This run uses the IHP SG13G2 PDK with a modified .lib file. The gates' delay, capacitance and power values were changed, so the results differ from those of the original IHP SG13G2. The other PDK files (.lef, .gds, wire RC) are unchanged.

==> src/rtl/pkt_prior_drain.sv <==
// Dequeue-side reader for the packet priority queue.
// Issues one dequeue request at a time, buffers responses in a 2-entry FIFO
// feeding a valid/ready egress stream, checks priority ordering and keeps
// pop/timeout statistics.
//
// state | meaning
// IDLE  | no request outstanding; issue one when enabled, queue non-empty, FIFO has room
// REQ   | deq_en pulse cycle
// WAIT  | awaiting deq_valid; down-counter abandons the request after TIMEOUT cycles
module pkt_prior_drain #(
   parameter int DWIDTH    = 64,
   parameter int PWIDTH    = 16,
   parameter int TIMEOUT   = 16,
   parameter bit ASCENDING = 1'b1
) (
   input  logic              clk,
   input  logic              rst,
   input  logic              en,
   input  logic              pq_nonempty,
   output logic              deq_en,
   input  logic              deq_valid,
   input  logic [DWIDTH-1:0] deq_data,
   input  logic [PWIDTH-1:0] deq_prior,
   output logic              m_valid,
   input  logic              m_ready,
   output logic [DWIDTH-1:0] m_data,
   output logic [PWIDTH-1:0] m_prior,
   output logic              busy,
   output logic              order_err,
   output logic [31:0]       pop_cnt,
   output logic [15:0]       timeout_cnt
);

   // Timer holds TIMEOUT-1 down to 0, giving exactly TIMEOUT cycles in WAIT.
   localparam int TW = (TIMEOUT > 1) ? $clog2(TIMEOUT) : 1;

   typedef enum logic [1:0] {ST_IDLE, ST_REQ, ST_WAIT} state_t;

   state_t            state_q, state_d;
   logic [TW-1:0]     tmr_q, tmr_d;
   logic              deq_en_q, deq_en_d;
   logic [1:0]        cnt_q, cnt_d;
   logic [DWIDTH-1:0] head_data_q, head_data_d, tail_data_q, tail_data_d;
   logic [PWIDTH-1:0] head_prior_q, head_prior_d, tail_prior_q, tail_prior_d;
   logic [PWIDTH-1:0] prev_q, prev_d;
   logic              prev_vld_q, prev_vld_d;
   logic              order_err_q, order_err_d;
   logic [31:0]       pop_cnt_q, pop_cnt_d;
   logic [15:0]       timeout_cnt_q, timeout_cnt_d;

   logic push, pop, tmo, viol;

   // Request sequencing: next state, deq_en pulse, response accept / timeout.
   always_comb begin
      state_d  = state_q;
      tmr_d    = tmr_q;
      deq_en_d = 1'b0;
      push     = 1'b0;
      tmo      = 1'b0;
      case (state_q)
         ST_IDLE: begin
            if (en && pq_nonempty && (cnt_q < 2'd2)) begin
               state_d  = ST_REQ;
               deq_en_d = 1'b1;
            end
         end
         ST_REQ: begin
            state_d = ST_WAIT;
            tmr_d   = TW'(TIMEOUT - 1);
         end
         ST_WAIT: begin
            if (deq_valid) begin
               push    = 1'b1;
               state_d = ST_IDLE;
            end else if (tmr_q == '0) begin
               tmo     = 1'b1;
               state_d = ST_IDLE;
            end else begin
               tmr_d = tmr_q - TW'(1);
            end
         end
         default: state_d = ST_IDLE;
      endcase
   end

   // Two-entry FIFO; head registers drive the stream and hold when empty.
   always_comb begin
      pop          = (cnt_q != 2'd0) && m_ready;
      cnt_d        = cnt_q;
      head_data_d  = head_data_q;
      head_prior_d = head_prior_q;
      tail_data_d  = tail_data_q;
      tail_prior_d = tail_prior_q;
      case ({push, pop})
         2'b10: begin
            cnt_d = cnt_q + 2'd1;
            if (cnt_q == 2'd0) begin
               head_data_d  = deq_data;
               head_prior_d = deq_prior;
            end else begin
               tail_data_d  = deq_data;
               tail_prior_d = deq_prior;
            end
         end
         2'b01: begin
            cnt_d = cnt_q - 2'd1;
            if (cnt_q == 2'd2) begin
               head_data_d  = tail_data_q;
               head_prior_d = tail_prior_q;
            end
         end
         2'b11: begin
            if (cnt_q == 2'd1) begin
               head_data_d  = deq_data;
               head_prior_d = deq_prior;
            end else begin
               head_data_d  = tail_data_q;
               head_prior_d = tail_prior_q;
               tail_data_d  = deq_data;
               tail_prior_d = deq_prior;
            end
         end
         default: ;
      endcase
   end

   // Order check against the previously accepted priority, plus statistics.
   always_comb begin
      viol          = ASCENDING ? (deq_prior < prev_q) : (deq_prior > prev_q);
      prev_d        = prev_q;
      prev_vld_d    = prev_vld_q;
      order_err_d   = order_err_q;
      pop_cnt_d     = pop_cnt_q;
      timeout_cnt_d = timeout_cnt_q;
      if (push) begin
         pop_cnt_d  = pop_cnt_q + 32'd1;
         prev_d     = deq_prior;
         prev_vld_d = 1'b1;
         if (prev_vld_q && viol) order_err_d = 1'b1;
      end
      if (tmo && (timeout_cnt_q != 16'hFFFF)) timeout_cnt_d = timeout_cnt_q + 16'd1;
   end

   // State, FIFO and statistics registers.
   always_ff @(posedge clk or negedge rst) begin
      if (!rst) begin
         state_q       <= ST_IDLE;
         tmr_q         <= '0;
         deq_en_q      <= 1'b0;
         cnt_q         <= 2'd0;
         head_data_q   <= '0;
         head_prior_q  <= '0;
         tail_data_q   <= '0;
         tail_prior_q  <= '0;
         prev_q        <= '0;
         prev_vld_q    <= 1'b0;
         order_err_q   <= 1'b0;
         pop_cnt_q     <= 32'd0;
         timeout_cnt_q <= 16'd0;
      end else begin
         state_q       <= state_d;
         tmr_q         <= tmr_d;
         deq_en_q      <= deq_en_d;
         cnt_q         <= cnt_d;
         head_data_q   <= head_data_d;
         head_prior_q  <= head_prior_d;
         tail_data_q   <= tail_data_d;
         tail_prior_q  <= tail_prior_d;
         prev_q        <= prev_d;
         prev_vld_q    <= prev_vld_d;
         order_err_q   <= order_err_d;
         pop_cnt_q     <= pop_cnt_d;
         timeout_cnt_q <= timeout_cnt_d;
      end
   end

   assign deq_en      = deq_en_q;
   assign m_valid     = (cnt_q != 2'd0);
   assign m_data      = head_data_q;
   assign m_prior     = head_prior_q;
   assign busy        = (state_q != ST_IDLE);
   assign order_err   = order_err_q;
   assign pop_cnt     = pop_cnt_q;
   assign timeout_cnt = timeout_cnt_q;

endmodule

==> config.mk <==
export PLATFORM = ihp-sg13g2
export DESIGN_NAME = pkt_prior_drain
export DESIGN_NICKNAME = d
export VERILOG_FILES = /design/src/rtl/pkt_prior_drain.sv
export SDC_FILE = /design/constraint.sdc
export NUM_CORES = 1
export LEC_CHECK = 0
export ABC_CLOCK_PERIOD_IN_PS = 1100
export BUFFER_PORTS_ARGS = -buffer_cell sg13g2_buf_4
export CELL_PAD_IN_SITES_DETAIL_PLACEMENT = 2
export CELL_PAD_IN_SITES_GLOBAL_PLACEMENT = 2
export CORE_MARGIN = 20
export CORE_UTILIZATION = 40
export CTS_CLUSTER_SIZE = 8
export DETAILED_ROUTE_END_ITERATION = 7
export LIB_FILES = /design/modified/sg13g2_stdcell_typ_1p20V_25C.lib
export PLACE_DENSITY = 0.81
export SLEW_MARGIN = 0
export SYNTH_ARGS = -nofsm -noshare
export SYNTH_HDL_FRONTEND = slang
export SYNTH_SLANG_ARGS = --single-unit
==> constraint.sdc <==
create_clock -name clk -period 1.1 [get_ports clk]
set_input_delay 0.11 -clock clk [delete_from_list [all_inputs] [get_ports clk]]
set_output_delay 0.11 -clock clk [all_outputs]
set_load 0.02 [all_outputs]
==> ihp-sg13g2_excerpts/config.mk <==
# Excerpt of ihp-sg13g2/config.mk
# The design's config.mk overrides what is set with ?=.
export DONT_USE_CELLS += \
sg13g2_lgcp_1 \
sg13g2_sighold \
sg13g2_slgcp_1 \
sg13g2_dfrbp_2
export IO_PLACER_V ?= Metal2
export IO_PLACER_H ?= Metal3
export MIN_ROUTING_LAYER    ?= Metal2
export MAX_ROUTING_LAYER    ?= Metal5
==> ihp-sg13g2_excerpts/tech.lef <==
# Excerpt of ihp-sg13g2/lef/sg13g2_tech.lef
LAYER Metal1
  TYPE ROUTING ;
  DIRECTION HORIZONTAL ;
  PITCH 0.42 ;
  WIDTH 0.16 ;
END Metal1
LAYER Metal2
  TYPE ROUTING ;
  DIRECTION VERTICAL ;
  PITCH 0.48 ;
  WIDTH 0.20 ;
END Metal2
LAYER Metal3
  TYPE ROUTING ;
  DIRECTION HORIZONTAL ;
  PITCH 0.42 ;
  WIDTH 0.20 ;
END Metal3
LAYER Metal4
  TYPE ROUTING ;
  DIRECTION VERTICAL ;
  PITCH 0.48 ;
  WIDTH 0.20 ;
END Metal4
LAYER Metal5
  TYPE ROUTING ;
  DIRECTION HORIZONTAL ;
  PITCH 0.42 ;
  WIDTH 0.20 ;
END Metal5
# Excerpt of ihp-sg13g2/lef/sg13g2_stdcell.lef
SITE CoreSite
  CLASS CORE ;
  SIZE 0.48 BY 3.78 ;
END CoreSite
==> ihp-sg13g2_excerpts/setRC.tcl <==
# Excerpt of ihp-sg13g2/setRC.tcl
# kohm/um and pF/um, for estimates until the routed wires are extracted.
set_layer_rc -layer Metal2 -resistance 2.53519E-03 -capacitance 1.69121E-04
set_layer_rc -layer Metal3 -resistance 1.54329E-03 -capacitance 1.82832E-04
set_layer_rc -layer Metal4 -resistance 6.31424E-04 -capacitance 1.66454E-04
set_layer_rc -layer Metal5 -resistance 6.84051E-04 -capacitance 8.57431E-05
set_wire_rc -signal -resistance 2.07259E-03 -capacitance 1.73072E-04
set_wire_rc -clock -resistance 2.48603E-03 -capacitance 1.44812E-04
==> ihp-sg13g2_excerpts/modified/cells.lib <==
/* Modified .lib (not the original IHP SG13G2 values) */
/* Excerpt of the modified library that the flow read. It holds, for a selection of cell families,
   the type with the most total area after synthesis (run 1). Some cells of the worst setup path
   after synthesis (run 1) are included. Some of that path's arcs have their delay table, with only
   the index points near the path's slews and loads. Of an arc's conditions, only those that set its
   delay on the path are kept. Further tables are examples, with their first few index points only.
   Everything else is left out. */
/* /design/modified/sg13g2_stdcell_typ_1p20V_25C.lib (modified) */
library (sg13g2_stdcell_typ_1p20V_25C) {
  delay_model : table_lookup;
  capacitive_load_unit (1,pf);
  leakage_power_unit : "1pW";
  time_unit : "1ns";
  voltage_unit : "1V";
  input_threshold_pct_fall : 50;
  input_threshold_pct_rise : 50;
  nom_voltage : 1.2;
  output_threshold_pct_fall : 50;
  output_threshold_pct_rise : 50;
  slew_lower_threshold_pct_fall : 20;
  slew_lower_threshold_pct_rise : 20;
  slew_upper_threshold_pct_fall : 80;
  slew_upper_threshold_pct_rise : 80;
  power_lut_template (POWER_7x7ds1) {
    variable_1 : input_transition_time;
    variable_2 : total_output_net_capacitance;
  }
  lu_table_template (TIMING_DELAY_7x7ds1) {
    variable_1 : input_net_transition;
    variable_2 : total_output_net_capacitance;
  }
  power_lut_template (passive_POWER_7x1ds1) {
    variable_1 : input_transition_time;
  }
  cell (sg13g2_a21oi_1) {
    area : 9.072;
    cell_leakage_power : 57.2385;
    pin (Y) {
      direction : "output";
      function : "!((A1*A2)+B1)";
      timing () {
        related_pin : "A1";
        timing_sense : negative_unate;
        timing_type : combinational;
        cell_rise (TIMING_DELAY_7x7ds1) {
          index_1 ("0.0186, 0.0966");
          index_2 ("0.001, 0.0234, 0.039");
          values ( \
            "0.0389355, 0.148323, 0.223051", \
            "0.0602977, 0.175264, 0.250344" \
          );
        }
      }
    }
    pin (A1) {
      direction : "input";
      capacitance : 0.0037674;
    }
    pin (A2) {
      direction : "input";
      capacitance : 0.00381186;
    }
    pin (B1) {
      direction : "input";
      capacitance : 0.00359786;
    }
  }
  cell (sg13g2_and2_1) {
    area : 9.072;
    cell_leakage_power : 119.721;
    pin (X) {
      direction : "output";
      function : "(A*B)";
    }
    pin (A) {
      direction : "input";
      capacitance : 0.00325448;
    }
    pin (B) {
      direction : "input";
      capacitance : 0.00324623;
    }
  }
  cell (sg13g2_and4_2) {
    area : 16.3296;
    pin (X) {
      direction : "output";
      function : "(A*B*C*D)";
      timing () {
        related_pin : "A";
        timing_sense : positive_unate;
        timing_type : combinational;
        cell_rise (TIMING_DELAY_7x7ds1) {
          index_1 ("0.0966, 0.174");
          index_2 ("0.001, 0.0468, 0.078");
          values ( \
            "0.16203, 0.254774, 0.298983", \
            "0.188343, 0.281798, 0.326047" \
          );
        }
      }
    }
    pin (A) {
      direction : "input";
      capacitance : 0.0030383;
    }
    pin (B) {
      direction : "input";
      capacitance : 0.0031905;
    }
    pin (C) {
      direction : "input";
      capacitance : 0.0031877;
    }
    pin (D) {
      direction : "input";
      capacitance : 0.00319629;
    }
  }
  cell (sg13g2_buf_1) {
    area : 7.2576;
    cell_leakage_power : 75.0156;
    pin (X) {
      direction : "output";
      function : "A";
      timing () {
        related_pin : "A";
        timing_sense : positive_unate;
        timing_type : combinational;
        cell_rise (TIMING_DELAY_7x7ds1) {
          index_1 ("0.0186, 0.0966");
          index_2 ("0.001, 0.0234, 0.039");
          values ( \
            "0.0283295, 0.0657295, 0.0905679", \
            "0.0472954, 0.08506, 0.109939" \
          );
        }
      }
    }
    pin (A) {
      direction : "input";
      capacitance : 0.00251236;
    }
  }
  cell (sg13g2_dfrbpq_1) {
    area : 48.9888;
    cell_leakage_power : 260.363;
    pin (Q) {
      direction : "output";
      function : "IQ";
      timing () {
        related_pin : "CLK";
        timing_sense : non_unate;
        timing_type : rising_edge;
        cell_rise (TIMING_DELAY_7x7ds1) {
          index_1 ("0.0186, 0.0966");
          index_2 ("0.0234, 0.039");
          values ( \
            "0.203832, 0.243682", \
            "0.238926, 0.278883" \
          );
        }
      }
    }
    pin (CLK) {
      direction : "input";
      capacitance : 0.00243732;
      internal_power () {
        rise_power (passive_POWER_7x1ds1) {
          index_1 ("0.0186, 0.0966");
          values ( \
            "0.00927931, 0.00895482" \
          );
        }
      }
    }
    pin (D) {
      direction : "input";
      capacitance : 0.00124927;
    }
    pin (RESET_B) {
      direction : "input";
      capacitance : 0.00447626;
    }
    ff (IQ,IQN) {
      clear : "RESET_B'";
      clocked_on : "CLK";
      next_state : "D";
    }
  }
  cell (sg13g2_inv_1) {
    area : 5.4432;
    cell_leakage_power : 45.3623;
    pin (Y) {
      direction : "output";
      function : "!(A)";
      timing () {
        related_pin : "A";
        timing_sense : negative_unate;
        timing_type : combinational;
        cell_rise (TIMING_DELAY_7x7ds1) {
          index_1 ("0.0186, 0.0966, 0.174");
          index_2 ("0.001, 0.0234");
          values ( \
            "0.0137783, 0.0568809", \
            "0.0266884, 0.0853439", \
            "0.0331377, 0.10789" \
          );
        }
      }
    }
    pin (A) {
      direction : "input";
      capacitance : 0.0028101;
    }
  }
  cell (sg13g2_mux2_1) {
    area : 18.144;
    cell_leakage_power : 216.778;
    pin (X) {
      direction : "output";
      function : "(!S*A0)+(S*A1)";
      timing () {
        related_pin : "A0";
        timing_sense : positive_unate;
        timing_type : combinational;
        cell_rise (TIMING_DELAY_7x7ds1) {
          index_1 ("0.0186, 0.0966");
          index_2 ("0.001, 0.0234, 0.039");
          values ( \
            "0.0404365, 0.076582, 0.0993018", \
            "0.0586134, 0.0949291, 0.117698" \
          );
        }
      }
      internal_power () {
        related_pin : "S";
        rise_power (POWER_7x7ds1) {
          index_1 ("0.0186, 0.0966, 0.174");
          index_2 ("0.001, 0.0234");
          values ( \
            "0.00989368, 0.0103085", \
            "0.00979412, 0.0101879", \
            "0.00976011, 0.0100768" \
          );
        }
      }
    }
    pin (A0) {
      direction : "input";
      capacitance : 0.00300299;
    }
    pin (A1) {
      direction : "input";
      capacitance : 0.00311538;
    }
    pin (S) {
      direction : "input";
      capacitance : 0.00545433;
    }
  }
  cell (sg13g2_nand2_1) {
    area : 7.2576;
    cell_leakage_power : 38.1854;
    pin (Y) {
      direction : "output";
      function : "!(A*B)";
    }
    pin (A) {
      direction : "input";
      capacitance : 0.00346312;
    }
    pin (B) {
      direction : "input";
      capacitance : 0.00357374;
    }
  }
  cell (sg13g2_nand4_1) {
    area : 10.8864;
    pin (Y) {
      direction : "output";
      function : "!(A*B*C*D)";
      timing () {
        related_pin : "D";
        timing_sense : negative_unate;
        timing_type : combinational;
        cell_fall (TIMING_DELAY_7x7ds1) {
          index_1 ("0.0186, 0.0966, 0.174");
          index_2 ("0.001, 0.0234");
          values ( \
            "0.0447964, 0.140881", \
            "0.0587488, 0.156592", \
            "0.06831, 0.169255" \
          );
        }
      }
    }
    pin (A) {
      direction : "input";
      capacitance : 0.00344524;
    }
    pin (B) {
      direction : "input";
      capacitance : 0.00361241;
    }
    pin (C) {
      direction : "input";
      capacitance : 0.00363488;
    }
    pin (D) {
      direction : "input";
      capacitance : 0.00359921;
    }
  }
  cell (sg13g2_nor2_1) {
    area : 7.2576;
    cell_leakage_power : 69.6557;
    pin (Y) {
      direction : "output";
      function : "!(A+B)";
    }
    pin (A) {
      direction : "input";
      capacitance : 0.00395288;
    }
    pin (B) {
      direction : "input";
      capacitance : 0.00379478;
    }
  }
  cell (sg13g2_nor3_2) {
    area : 16.3296;
    pin (Y) {
      direction : "output";
      function : "!(A+B+C)";
      timing () {
        related_pin : "A";
        timing_sense : negative_unate;
        timing_type : combinational;
        cell_rise (TIMING_DELAY_7x7ds1) {
          index_1 ("0.0966, 0.174, 0.3294");
          index_2 ("0.001, 0.0468");
          values ( \
            "0.0616788, 0.196216", \
            "0.0713538, 0.210345", \
            "0.0835465, 0.235822" \
          );
        }
      }
    }
    pin (A) {
      direction : "input";
      capacitance : 0.0074876;
    }
    pin (B) {
      direction : "input";
      capacitance : 0.00747734;
    }
    pin (C) {
      direction : "input";
      capacitance : 0.0072434;
    }
  }
  cell (sg13g2_o21ai_1) {
    area : 9.072;
    cell_leakage_power : 113.976;
    pin (Y) {
      direction : "output";
      function : "!((A1+A2)*B1)";
      timing () {
        related_pin : "A1";
        timing_sense : negative_unate;
        timing_type : combinational;
        cell_rise (TIMING_DELAY_7x7ds1) {
          index_1 ("0.0186, 0.0966");
          index_2 ("0.001, 0.0234");
          values ( \
            "0.0634994, 0.212446", \
            "0.0905809, 0.24323" \
          );
        }
      }
    }
    pin (A1) {
      direction : "input";
      capacitance : 0.00384357;
    }
    pin (A2) {
      direction : "input";
      capacitance : 0.00380828;
    }
    pin (B1) {
      direction : "input";
      capacitance : 0.00365898;
    }
  }
  cell (sg13g2_or2_1) {
    area : 9.072;
    cell_leakage_power : 81.5754;
    pin (X) {
      direction : "output";
      function : "(A+B)";
      timing () {
        related_pin : "A";
        timing_sense : positive_unate;
        timing_type : combinational;
        cell_rise (TIMING_DELAY_7x7ds1) {
          index_1 ("0.0186, 0.0966");
          index_2 ("0.001, 0.0234, 0.039");
          values ( \
            "0.0326927, 0.0709578, 0.0961489", \
            "0.0542476, 0.0928162, 0.118038" \
          );
        }
      }
    }
    pin (A) {
      direction : "input";
      capacitance : 0.00330813;
    }
    pin (B) {
      direction : "input";
      capacitance : 0.00307814;
    }
  }
  cell (sg13g2_xnor2_1) {
    area : 14.5152;
    cell_leakage_power : 163.604;
    pin (Y) {
      direction : "output";
      function : "!(A^B)";
      timing () {
        related_pin : "B";
        timing_sense : positive_unate;
        timing_type : combinational;
        when : "A";
        cell_fall (TIMING_DELAY_7x7ds1) {
          index_1 ("0.0186, 0.0966, 0.174");
          index_2 ("0.001, 0.0234");
          values ( \
            "0.0374087, 0.0848588", \
            "0.0540582, 0.102763", \
            "0.064869, 0.114175" \
          );
        }
      }
      internal_power () {
        related_pin : "B";
        rise_power (POWER_7x7ds1) {
          index_1 ("0.0186, 0.0966");
          index_2 ("0.001, 0.0234, 0.039");
          values ( \
            "0.00787511, 0.00784238, 0.00766372", \
            "0.0075413, 0.00769737, 0.00765944" \
          );
        }
      }
    }
    pin (A) {
      direction : "input";
      capacitance : 0.00522826;
    }
    pin (B) {
      direction : "input";
      capacitance : 0.00473213;
    }
  }
}
Results with the modified .lib:
The excerpt's cells in the synthesized netlist (run 1) --
Cells by type:
- dfrbpq_1 | count 235, area of all instances 11512.4 sq um
- mux2_1 | count 255, area of all instances 4626.7 sq um
- xnor2_1 | count 34, area of all instances 493.5 sq um
- buf_1 | count 34, area of all instances 246.8 sq um
- nand2_1 | count 32, area of all instances 232.2 sq um
- a21oi_1 | count 20, area of all instances 181.4 sq um
- o21ai_1 | count 19, area of all instances 172.4 sq um
- inv_1 | count 25, area of all instances 136.1 sq um
- nor2_1 | count 17, area of all instances 123.4 sq um
- nand4_1 | count 9, area of all instances 98.0 sq um
- and2_1 | count 5, area of all instances 45.4 sq um
- nor3_2 | count 2, area of all instances 32.7 sq um
- or2_1 | count 3, area of all instances 27.2 sq um
- and4_2 | count 1, area of all instances 16.3 sq um
- types not in the excerpt (17) | count 85, area of all instances 912.5 sq um
- all cells | count 776, area of all instances 18856.9 sq um

Cell delays on the worst setup path before layout (run 1) --
No wires, ideal clock.
Launch: path kind flip-flop to flip-flop, launch clock arrival 0.0000 ns
Arcs:
- dfrbpq_1 | arc CLK->Q, edges rise->rise, input slew 0.0000 ns, fanout 5, load capacitance 0.0353 pF, arc delay 0.2258 ns, arrival at the output 0.2258 ns
- and4_2 | arc A->X, edges rise->rise, input slew 0.1387 ns, fanout 3, load capacitance 0.0103 pF, arc delay 0.1953 ns, arrival at the output 0.4212 ns
- nand4_1 | arc D->Y, edges rise->fall, input slew 0.0539 ns, fanout 4, load capacitance 0.0196 pF, arc delay 0.1315 ns, arrival at the output 0.5526 ns
- nor3_2 | arc A->Y, edges fall->rise, input slew 0.1360 ns, fanout 8, load capacitance 0.0305 pF, arc delay 0.1548 ns, arrival at the output 0.7074 ns
- and3_2 | arc B->X, edges rise->rise, input slew 0.1470 ns, fanout 3, load capacitance 0.0123 pF, arc delay 0.1792 ns, arrival at the output 0.8866 ns
- nand3_1 | arc C->Y, edges rise->fall, input slew 0.0497 ns, fanout 1, load capacitance 0.0047 pF, arc delay 0.0487 ns, arrival at the output 0.9353 ns
- xnor2_1 | arc B->Y, edges fall->fall, input slew 0.0425 ns, fanout 1, load capacitance 0.0013 pF, arc delay 0.0431 ns, arrival at the output 0.9784 ns
At the end point: data arrival time 0.9784 ns, data required time 0.9921 ns, path slack 0.0137 ns

Results with the modified .lib:
==> results of run 1 <==
## cells in the mapped netlist
cell,number,share of area (%)
a21o_1,4,0.27
a21oi_1,20,0.96
a221oi_1,4,0.31
a22oi_1,4,0.23
and2_1,5,0.24
and3_1,3,0.20
and3_2,1,0.067
and4_1,3,0.23
and4_2,1,0.087
buf_1,34,1.3
buf_2,2,0.096
dfrbpq_1,235,61
inv_1,25,0.72
mux2_1,255,25
nand2_1,32,1.2
nand2b_1,15,0.72
nand3_1,20,0.96
nand3b_1,1,0.067
nand4_1,9,0.52
nor2_1,17,0.65
nor2b_1,7,0.34
nor3_1,7,0.34
nor3_2,2,0.17
nor4_1,2,0.12
o21ai_1,19,0.91
or2_1,3,0.14
or2_2,1,0.058
or3_1,1,0.067
or4_1,1,0.077
xnor2_1,34,2.6
xor2_1,9,0.69
## repair_timing
item,CTS,global route
hold buffers,0,0
setup endpoints to repair,0,60
gates resized for setup,0,1
## power groups by stage
stage	clock network, mW	registers, mW	logic [mW]
after floorplan	0	14.7	2.49
after global routing	6.69	14.5	6.27
final	6.31	14.3	5.82
after detailed placement	0	14.3	5.89
after CTS	6.39	14.3	5.95
after global placement	0	14.2	5.74
## worst reg2reg max path, delay by kind of cell, from the launching register on
family        cells  stage delay (ns)
simple gates      5             0.59
flops             1             0.16
buf+inv           1             0.10
xor+xnor          1             0.04
## state kept, by name, summed over array words and instances, names as in the netlist
name          count
m_data           64
tail_data_q      64
pop_cnt          32
m_prior          16
prev_q           16
tail_prior_q     16
timeout_cnt      16
tmr_q             4
cnt_q             2
state_q           2
deq_en            1
order_err         1
prev_vld_q        1
## per-stage QoR
step	power [mW]	setup slack [ns]
after global placement	20.0	0.0784
after floorplan	17.2	0.0137
after detailed placement	20.2	0.0555
final	26.4	0.106
after global routing	27.5	0.00449
after CTS	26.7	0.0398
## final cells by class
| cell class | count | share of cell area, % |
|---|---|---|
| flip-flops and latches | 235 | 47.4 |
| clock buffers | 41 | 6.86 |
| repair buffers | 320 | 16.5 |
| inverters | 25 | 0.561 |
| clock inverters | 1 | 0.0449 |
| multi-input cells | 480 | 28.6 |
## final timing paths
check | startpoint | to | cells after the start
max | pop_cnt[2] | pop_cnt[28] | 7
min | deq_data[32] | tail_data_q[32] | 2
max reg2reg | pop_cnt[2] | pop_cnt[28] | 7
min reg2reg | prev_vld_q | prev_vld_q | 1
max in group asynchronous | rst | timeout_cnt[1] | 4
min in group asynchronous | rst | pop_cnt[13] | 1
## routing by layer
| layer | routed length (µm) | vias up | track usage (%) |
|---|---|---|---|
| Metal5 | 0 | - | 0 |
| Metal4 | 77 | 0 | 0 |
| Metal3 | 17500 | 15 | 12.4 |
| Metal2 | 22400 | 3276 | 20.1 |
| Metal1 | - | 3586 | - |
## cells by family after synthesis
family                 synth area share [%]
AO/OA/AOI/OAI                          2.68
AND/OR/NAND/NOR                        6.29
XOR/XNOR                               3.31
buffers and inverters                  2.13
flip-flops                             61.1
multiplexers                           24.5
==> reports/metrics.cfg, run 1 <==
[sta]
worst_slew_pin_slew_ns = 0.202
fin_crit_sh_pct = 90.3
rsz0062_at_grt = false
setup_viol = 0
finalClockSkew_ns = 0.00453
slew_headroom_pct = 91.9
hold-worst-slack_ns = 0.0701
hold_viol_final = 0
tns_ns = 0
drv_fanout = 0
fmax_ghz = 1.01
slew_violations = 0
fin_crit_ns = 0.994

[finish]
drive_gt1_share_pct = 26.1
antenna_cells = 0
regArea_um2 = 11500
nets = 1187
finalNonFillerCells = 1102
final_area_um2 = 24300
final.fill_count = 2523
final_common_cell = mux2_1
multiInputGateArea_um2 = 6950
area_growth_pct = 28.7
layout_common_cells = mux2_1, dfrbpq_1, buf_4
postLayoutCoreUtil_pct = 52.8

[critical_path]
cp_slowest_cell = and4_2
worstSetupEndpointType = flip-flop
regToRegSetupSlack_ns = 0.11
cp_num_buf_inv = 1
cpLargestDelayFamily = simple AND/OR/NAND/NOR gates
cp_max_fo = 7
cp.arrival_ns = 1.04
cp-start-kind = flip-flop
critPathMaxStageDelay_ns = 0.19
path_cells = and4_2 -> nand4_1 -> nor3_2 -> buf_1 -> nand4_1 -> or2_1 -> xnor2_1
crit_type = flip-flop to flip-flop
path_common_cell = nand4_1
cp.required_ns = 1.15

[power_and_ir_drop]
ir_worst_vdd_mv = 10.8
p_seq_share_pct = 54.0
power_density_nw_per_um2 = 1090
p_switching_mw = 6.28
pwr-share-clk_pct = 23.9
switching_share_pct = 23.8
power.leakage_nw = 818
internal_power_mw = 20.1
comb_power_share_pct = 22.1

[global_routing]
grt_pass1_wl_mm = 60.6
grt_max_degree = 9
grt_pass1_vias = 7920
antenna_found_initial = 0
gr-usage-all-layers_pct = 7.95
overflow = 0

[floorplanning]
core_um2 = 45900
dieArea_um2 = 66100
io_pins = 218
dieWidth_um = 257
tap_cells = 0
rows = 56
die_y_um = 257
start_util_pct = 41.1

[synthesis]
synth-seq-cells = 235
synth_area_um2 = 18900
syn_area_per_cell_um2 = 24.3
syn_nets = 862
ys_seq_area_share_pct = 61.1
yosys_warnings = 1
syn-instance-count = 776
synth_cell_type_count = 31

[drt]
drtIter0Drc = 228
via_per_inst = 6.24
wire_per_inst_um = 36.3
wirelength_mm = 40.0
dr.pass1.iters = 4
num_vias = 6877
ant_nets = 0
drc_errors = 0

[placed_design]
dpl.cell_count = 1060
gp_congestion = 0.514
hpwlAfterDp_mm = 31.8
placed_cell_area_um2 = 22600
portBuffers = 217

[status]
status = finished, final reports clean

[clock_tree]
h-tree-depth = 3
cts_root_buffer = buf_8
cts_buffers = 39
cts.sinks = 235
post-cts-setup-buffer-count = 0
clock_latency_ns = 0.16
cts_tree = done
clk_path_buf_depth = 3
cts.reportedPaths.clkPinSlew_ns = 0.01

[job]
maxCapViolations = 0

[min_path]
min_path_type = primary input to flip-flop

Note: power is estimated with default switching activity, not from simulation.
==> inputs of run 2 (changes only) <==
--- a/config.mk
+++ b/config.mk
@@ -9,6 +9,7 @@
 export BUFFER_PORTS_ARGS = -buffer_cell sg13g2_buf_4
 export CELL_PAD_IN_SITES_DETAIL_PLACEMENT = 2
 export CELL_PAD_IN_SITES_GLOBAL_PLACEMENT = 2
+export CORE_ASPECT_RATIO = 0.75
 export CORE_MARGIN = 20
 export CORE_UTILIZATION = 40
 export CTS_CLUSTER_SIZE = 8
Results with the modified .lib:
==> reports/metrics.cfg, run 2 (same netlist as run 1, synthesis figures left out) <==
[sta]
slew_headroom_pct = 92.2
rsz0062_at_grt = false
slew_violations = 0
hold_viol_final = 0
hold-worst-slack_ns = 0.0677
setup_viol = 0
finalClockSkew_ns = 0.00673
worst_slew_pin_slew_ns = 0.195
fmax_ghz = 0.998
tns_ns = 0
fin_crit_ns = 1.00
drv_fanout = 0
fin_crit_sh_pct = 91.1

[drt]
dr.pass1.iters = 4
drc_errors = 0
wirelength_mm = 40.5
ant_nets = 0
drtIter0Drc = 212
wire_per_inst_um = 36.4
num_vias = 6892
via_per_inst = 6.20

[floorplanning]
core_um2 = 46300
tap_cells = 0
rows = 49
dieWidth_um = 291
die_y_um = 228
io_pins = 218
dieArea_um2 = 66300
start_util_pct = 40.7

[critical_path]
cp_max_fo = 7
reg2reg_depth = 8
regToRegStartpoint = pop_cnt[2]
crit_type = flip-flop to flip-flop
critPathLaunch = pop_cnt[2]
worstSetupEndpointType = flip-flop
cp.arrival_ns = 1.05
r2r-end = pop_cnt[28]
regToRegSetupSlack_ns = 0.1
path_cells = and4_2 -> nand4_1 -> buf_1 -> nor3_2 -> buf_1 -> nand4_1 -> or2_1 -> xnor2_1
cp_num_buf_inv = 2
crit_end = pop_cnt[28]
cp-start-kind = flip-flop
cp.required_ns = 1.15
cp_slowest_cell = and4_2
cpLargestDelayFamily = simple AND/OR/NAND/NOR gates
cp_num_cells = 8
critPathMaxStageDelay_ns = 0.19

[status]
status = finished, final reports clean

[min_path]
min_path_type = primary input to flip-flop

[finish]
layout_common_cells = mux2_1, dfrbpq_1, buf_4
area_growth_pct = 29.1
antenna_cells = 0
nets = 1196
drive_gt1_share_pct = 26.3
finalNonFillerCells = 1111
final_common_cell = mux2_1

[clock_tree]
clk_path_buf_depth = 3
cts_tree = done
cts.sinks = 235
cts.reportedPaths.clkPinSlew_ns = 0.01
clock_latency_ns = 0.16
post-cts-setup-buffer-count = 0
cts_buffers = 39
cts_root_buffer = buf_8
h-tree-depth = 3

[global_routing]
overflow = 0
gr-usage-all-layers_pct = 7.96
antenna_found_initial = 0
grt_pass1_wl_mm = 61.4
grt_pass1_vias = 8067
grt_max_degree = 9

[job]
maxCapViolations = 0

[placed_design]
hpwlAfterDp_mm = 31.5
dpl.cell_count = 1069
portBuffers = 217
gp_congestion = 0.540

[power_and_ir_drop]
power_density_nw_per_um2 = 1080
power.leakage_nw = 829
ir_worst_vdd_mv = 16.0

run 2: final cells by class:
type	instances	area, µm²
fill	2549	22000
sequential	235	11500
multi-input combinational	480	6950
timing repair buffer	329	4070
clock buffer	41	1660
inverter	25	136
clock inverter	1	10.9
run 2: repair_timing:
item,4_1_cts,5_1_grt
gates resized for setup,0,1
setup endpoints to repair,0,32
hold buffers,0,0
run 2: how the worst min path moves through the flow:
| stage | from | endpoint | slack [ns] | cells past startpoint |
|---|---|---|---|---|
| after CTS | deq_data[56] | tail_data_q[56] | 0.05 | 2 |
| final | deq_data[27] | tail_data_q[27] | 0.07 | 2 |
| after detailed placement | pop_cnt[31] | pop_cnt[31] | 0.23 | 1 |
| after floorplan | en | deq_en | 0.18 | 2 |
| after global routing | deq_data[59] | tail_data_q[59] | 0.04 | 2 |
| after global placement | prev_vld_q | prev_vld_q | 0.22 | 1 |
run 2: power breakdown:
| part | internal [mW] | switching, mW | total (mW) |
|---|---|---|---|
| Combinational | 3.25 | 2.54 | 5.79 |
| Clock | 3.83 | 2.52 | 6.35 |
| Sequential | 13.0 | 1.23 | 14.3 |
run 2: metrics by stage:
step | cell area (µm²) | setup slack [ns] | util [%] | total power [mW]
after floorplan | 18900 | 0.0137 | - | 17.2
final | 24300 | 0.0983 | 52.6 | 26.4
after CTS | 24300 | 0.0250 | 52.5 | 26.7
after global routing | 24300 | 0.00640 | 52.6 | 27.5
after global placement | 22700 | 0.101 | 48.9 | 20.0
after detailed placement | 22700 | 0.0608 | 48.9 | 20.2
run 2: per-layer routing:
| metal | global-route usage [%] | routed length, µm | part of all wire [%] | vias to the layer above |
|---|---|---|---|---|
| Metal5 | 0 | 0 | 0 | - |
| Metal4 | 0 | 56 | 0.14 | 0 |
| Metal3 | 13.9 | 19400 | 48 | 16 |
| Metal2 | 18.4 | 21000 | 52 | 3287 |
| Metal1 | - | - | - | 3589 |
==> inputs of run 3 (changes only) <==
--- a/config.mk
+++ b/config.mk
@@ -5,7 +5,7 @@
 export SDC_FILE = /design/constraint.sdc
 export NUM_CORES = 1
 export LEC_CHECK = 0
-export ABC_CLOCK_PERIOD_IN_PS = 1100
+export ABC_CLOCK_PERIOD_IN_PS = 1150
 export BUFFER_PORTS_ARGS = -buffer_cell sg13g2_buf_4
 export CELL_PAD_IN_SITES_DETAIL_PLACEMENT = 2
 export CELL_PAD_IN_SITES_GLOBAL_PLACEMENT = 2
==> constraint.sdc (replaced) <==
create_clock -name clk -period 1.15 [get_ports clk]
set_input_delay 0.115 -clock clk [delete_from_list [all_inputs] [get_ports clk]]
set_output_delay 0.115 -clock clk [all_outputs]
set_load 0.02 [all_outputs]
Results with the modified .lib:
==> reports/metrics.cfg, run 3 (same netlist as run 1, synthesis figures left out) <==
[placed_design]
hpwlAfterDp_mm = 31.4
dpl.cell_count = 1067
gp_congestion = 0.539
portBuffers = 217

[drt]
wl_metal2_mm = 20.7
drtIter0Drc = 231
via_per_inst = 6.21
wirelength_mm = 39.7
dr_wl_metal4_um = 88
ant_nets = 0
wire_per_inst_um = 35.8
route.metal3.wl_mm = 18.9
num_vias = 6884
drc_errors = 0
dr.pass1.iters = 5

[critical_path]
worstSetupEndpointType = flip-flop
cp_max_fo = 7
path_cells = nand4_1 -> or4_1 -> nor3_2 -> buf_1 -> nand4_1 -> or2_1 -> xnor2_1
cp.required_ns = 1.20
cp-start-kind = flip-flop
path_common_cell = nand4_1
crit_type = flip-flop to flip-flop
critPathMaxStageDelay_ns = 0.22
reg2reg_depth = 7
cp_slowest_cell = dfrbpq_1
cp.arrival_ns = 1.08

[floorplanning]
dieWidth_um = 291
rows = 49
tap_cells = 0
die_y_um = 228
dieArea_um2 = 66300
core_um2 = 46300
io_pins = 218
start_util_pct = 40.7

[job]
maxCapViolations = 0

[sta]
fmax_ghz = 0.968
fin_crit_ns = 1.03
tns_ns = 0
fin_crit_sh_pct = 89.8
drv_fanout = 0
slew_violations = 0
rsz0062_at_grt = false
finalClockSkew_ns = 0.00420
worst_slew_pin_slew_ns = 0.183
hold-worst-slack_ns = 0.0743
hold_viol_final = 0
slew_headroom_pct = 92.7
setup_viol = 0

[finish]
finalNonFillerCells = 1109
area_growth_pct = 29.2
final_common_cell = mux2_1
final.fill_count = 2575
nets = 1194
drive_gt1_share_pct = 26.5
layout_common_cells = mux2_1, dfrbpq_1, buf_4
antenna_cells = 0

[min_path]
min_path_type = primary input to flip-flop
whs_path_depth = 2

[status]
status = finished, final reports clean

[clock_tree]
cts_buffers = 39
clock_latency_ns = 0.16
cts_resized = 0
cts_tree = done
clk_path_buf_depth = 3
h-tree-depth = 3
cts_root_buffer = buf_8
cts.sinks = 235
cts.reportedPaths.clkPinSlew_ns = 0.01
post-cts-setup-buffer-count = 0
postCtsHoldBufs = 0

[power_and_ir_drop]
power_density_nw_per_um2 = 1040
power.leakage_nw = 826
ir_worst_vdd_mv = 19.0

[global_routing]
antenna_found_initial = 0
gr-usage-all-layers_pct = 7.85
grt_pass1_vias = 8163
grt_max_degree = 9
overflow = 0
grt_pass1_wl_mm = 60.6

run 3: worst max-delay path: cells and delay by family, from the launching register on:
| family | cells | cell delay [ns] |
|---|---|---|
| simple gates | 5 | 0.55 |
| flops | 1 | 0.22 |
| xor+xnor | 1 | 0.04 |
| buf+inv | 1 | 0.10 |
run 3: worst paths after layout:
| check | start | endpoint | slack [ns] |
|---|---|---|---|
| hold / removal | deq_data[32] | tail_data_q[32] | 0.07 |
| max in group asynchronous | rst | prev_q[13] | 0.63 |
| hold reg to reg | pop_cnt[31] | pop_cnt[31] | 0.23 |
| min in group asynchronous | rst | m_data[28] | 0.11 |
| setup reg to reg | pop_cnt[11] | pop_cnt[28] | 0.12 |
| setup / recovery | pop_cnt[11] | pop_cnt[28] | 0.12 |
run 3: power by group:
part | internal, mW | switching, mW
combinational | 3.12 | 2.41
sequential | 12.5 | 1.16
clock | 3.66 | 2.39
run 3: final cells by class:
cell class	instances	area, µm²	share of cell area (%)
Clock buffer	41	1660	6.83
Multi-Input combinational cell	480	6940	28.5
Clock inverter	1	10.9	0.0447
Inverter	25	136	0.558
Sequential cell	235	11500	47.2
Timing Repair Buffer	327	4100	16.8
run 3: metal layers:
layer,share of wire [%],up-vias,GRT usage [%]
Metal4,0.22,0,0
Metal5,0,-,0
Metal2,52,3267,18.2
Metal3,48,18,13.6
Metal1,-,3599,-
run 3: through the flow:
| step | setup slack, ns | util, % | cell area (µm²) | total power, mW |
|---|---|---|---|---|
| floorplan | 0.0637 | - | 18900 | 16.5 |
| global placement | 0.147 | 49.0 | 22700 | 19.1 |
| detailed placement | 0.0899 | 49.0 | 22700 | 19.3 |
| CTS | 0.0924 | 52.6 | 24400 | 25.5 |
| global route | 0.0249 | 52.6 | 24400 | 26.3 |
| finish | 0.117 | 52.6 | 24400 | 25.2 |
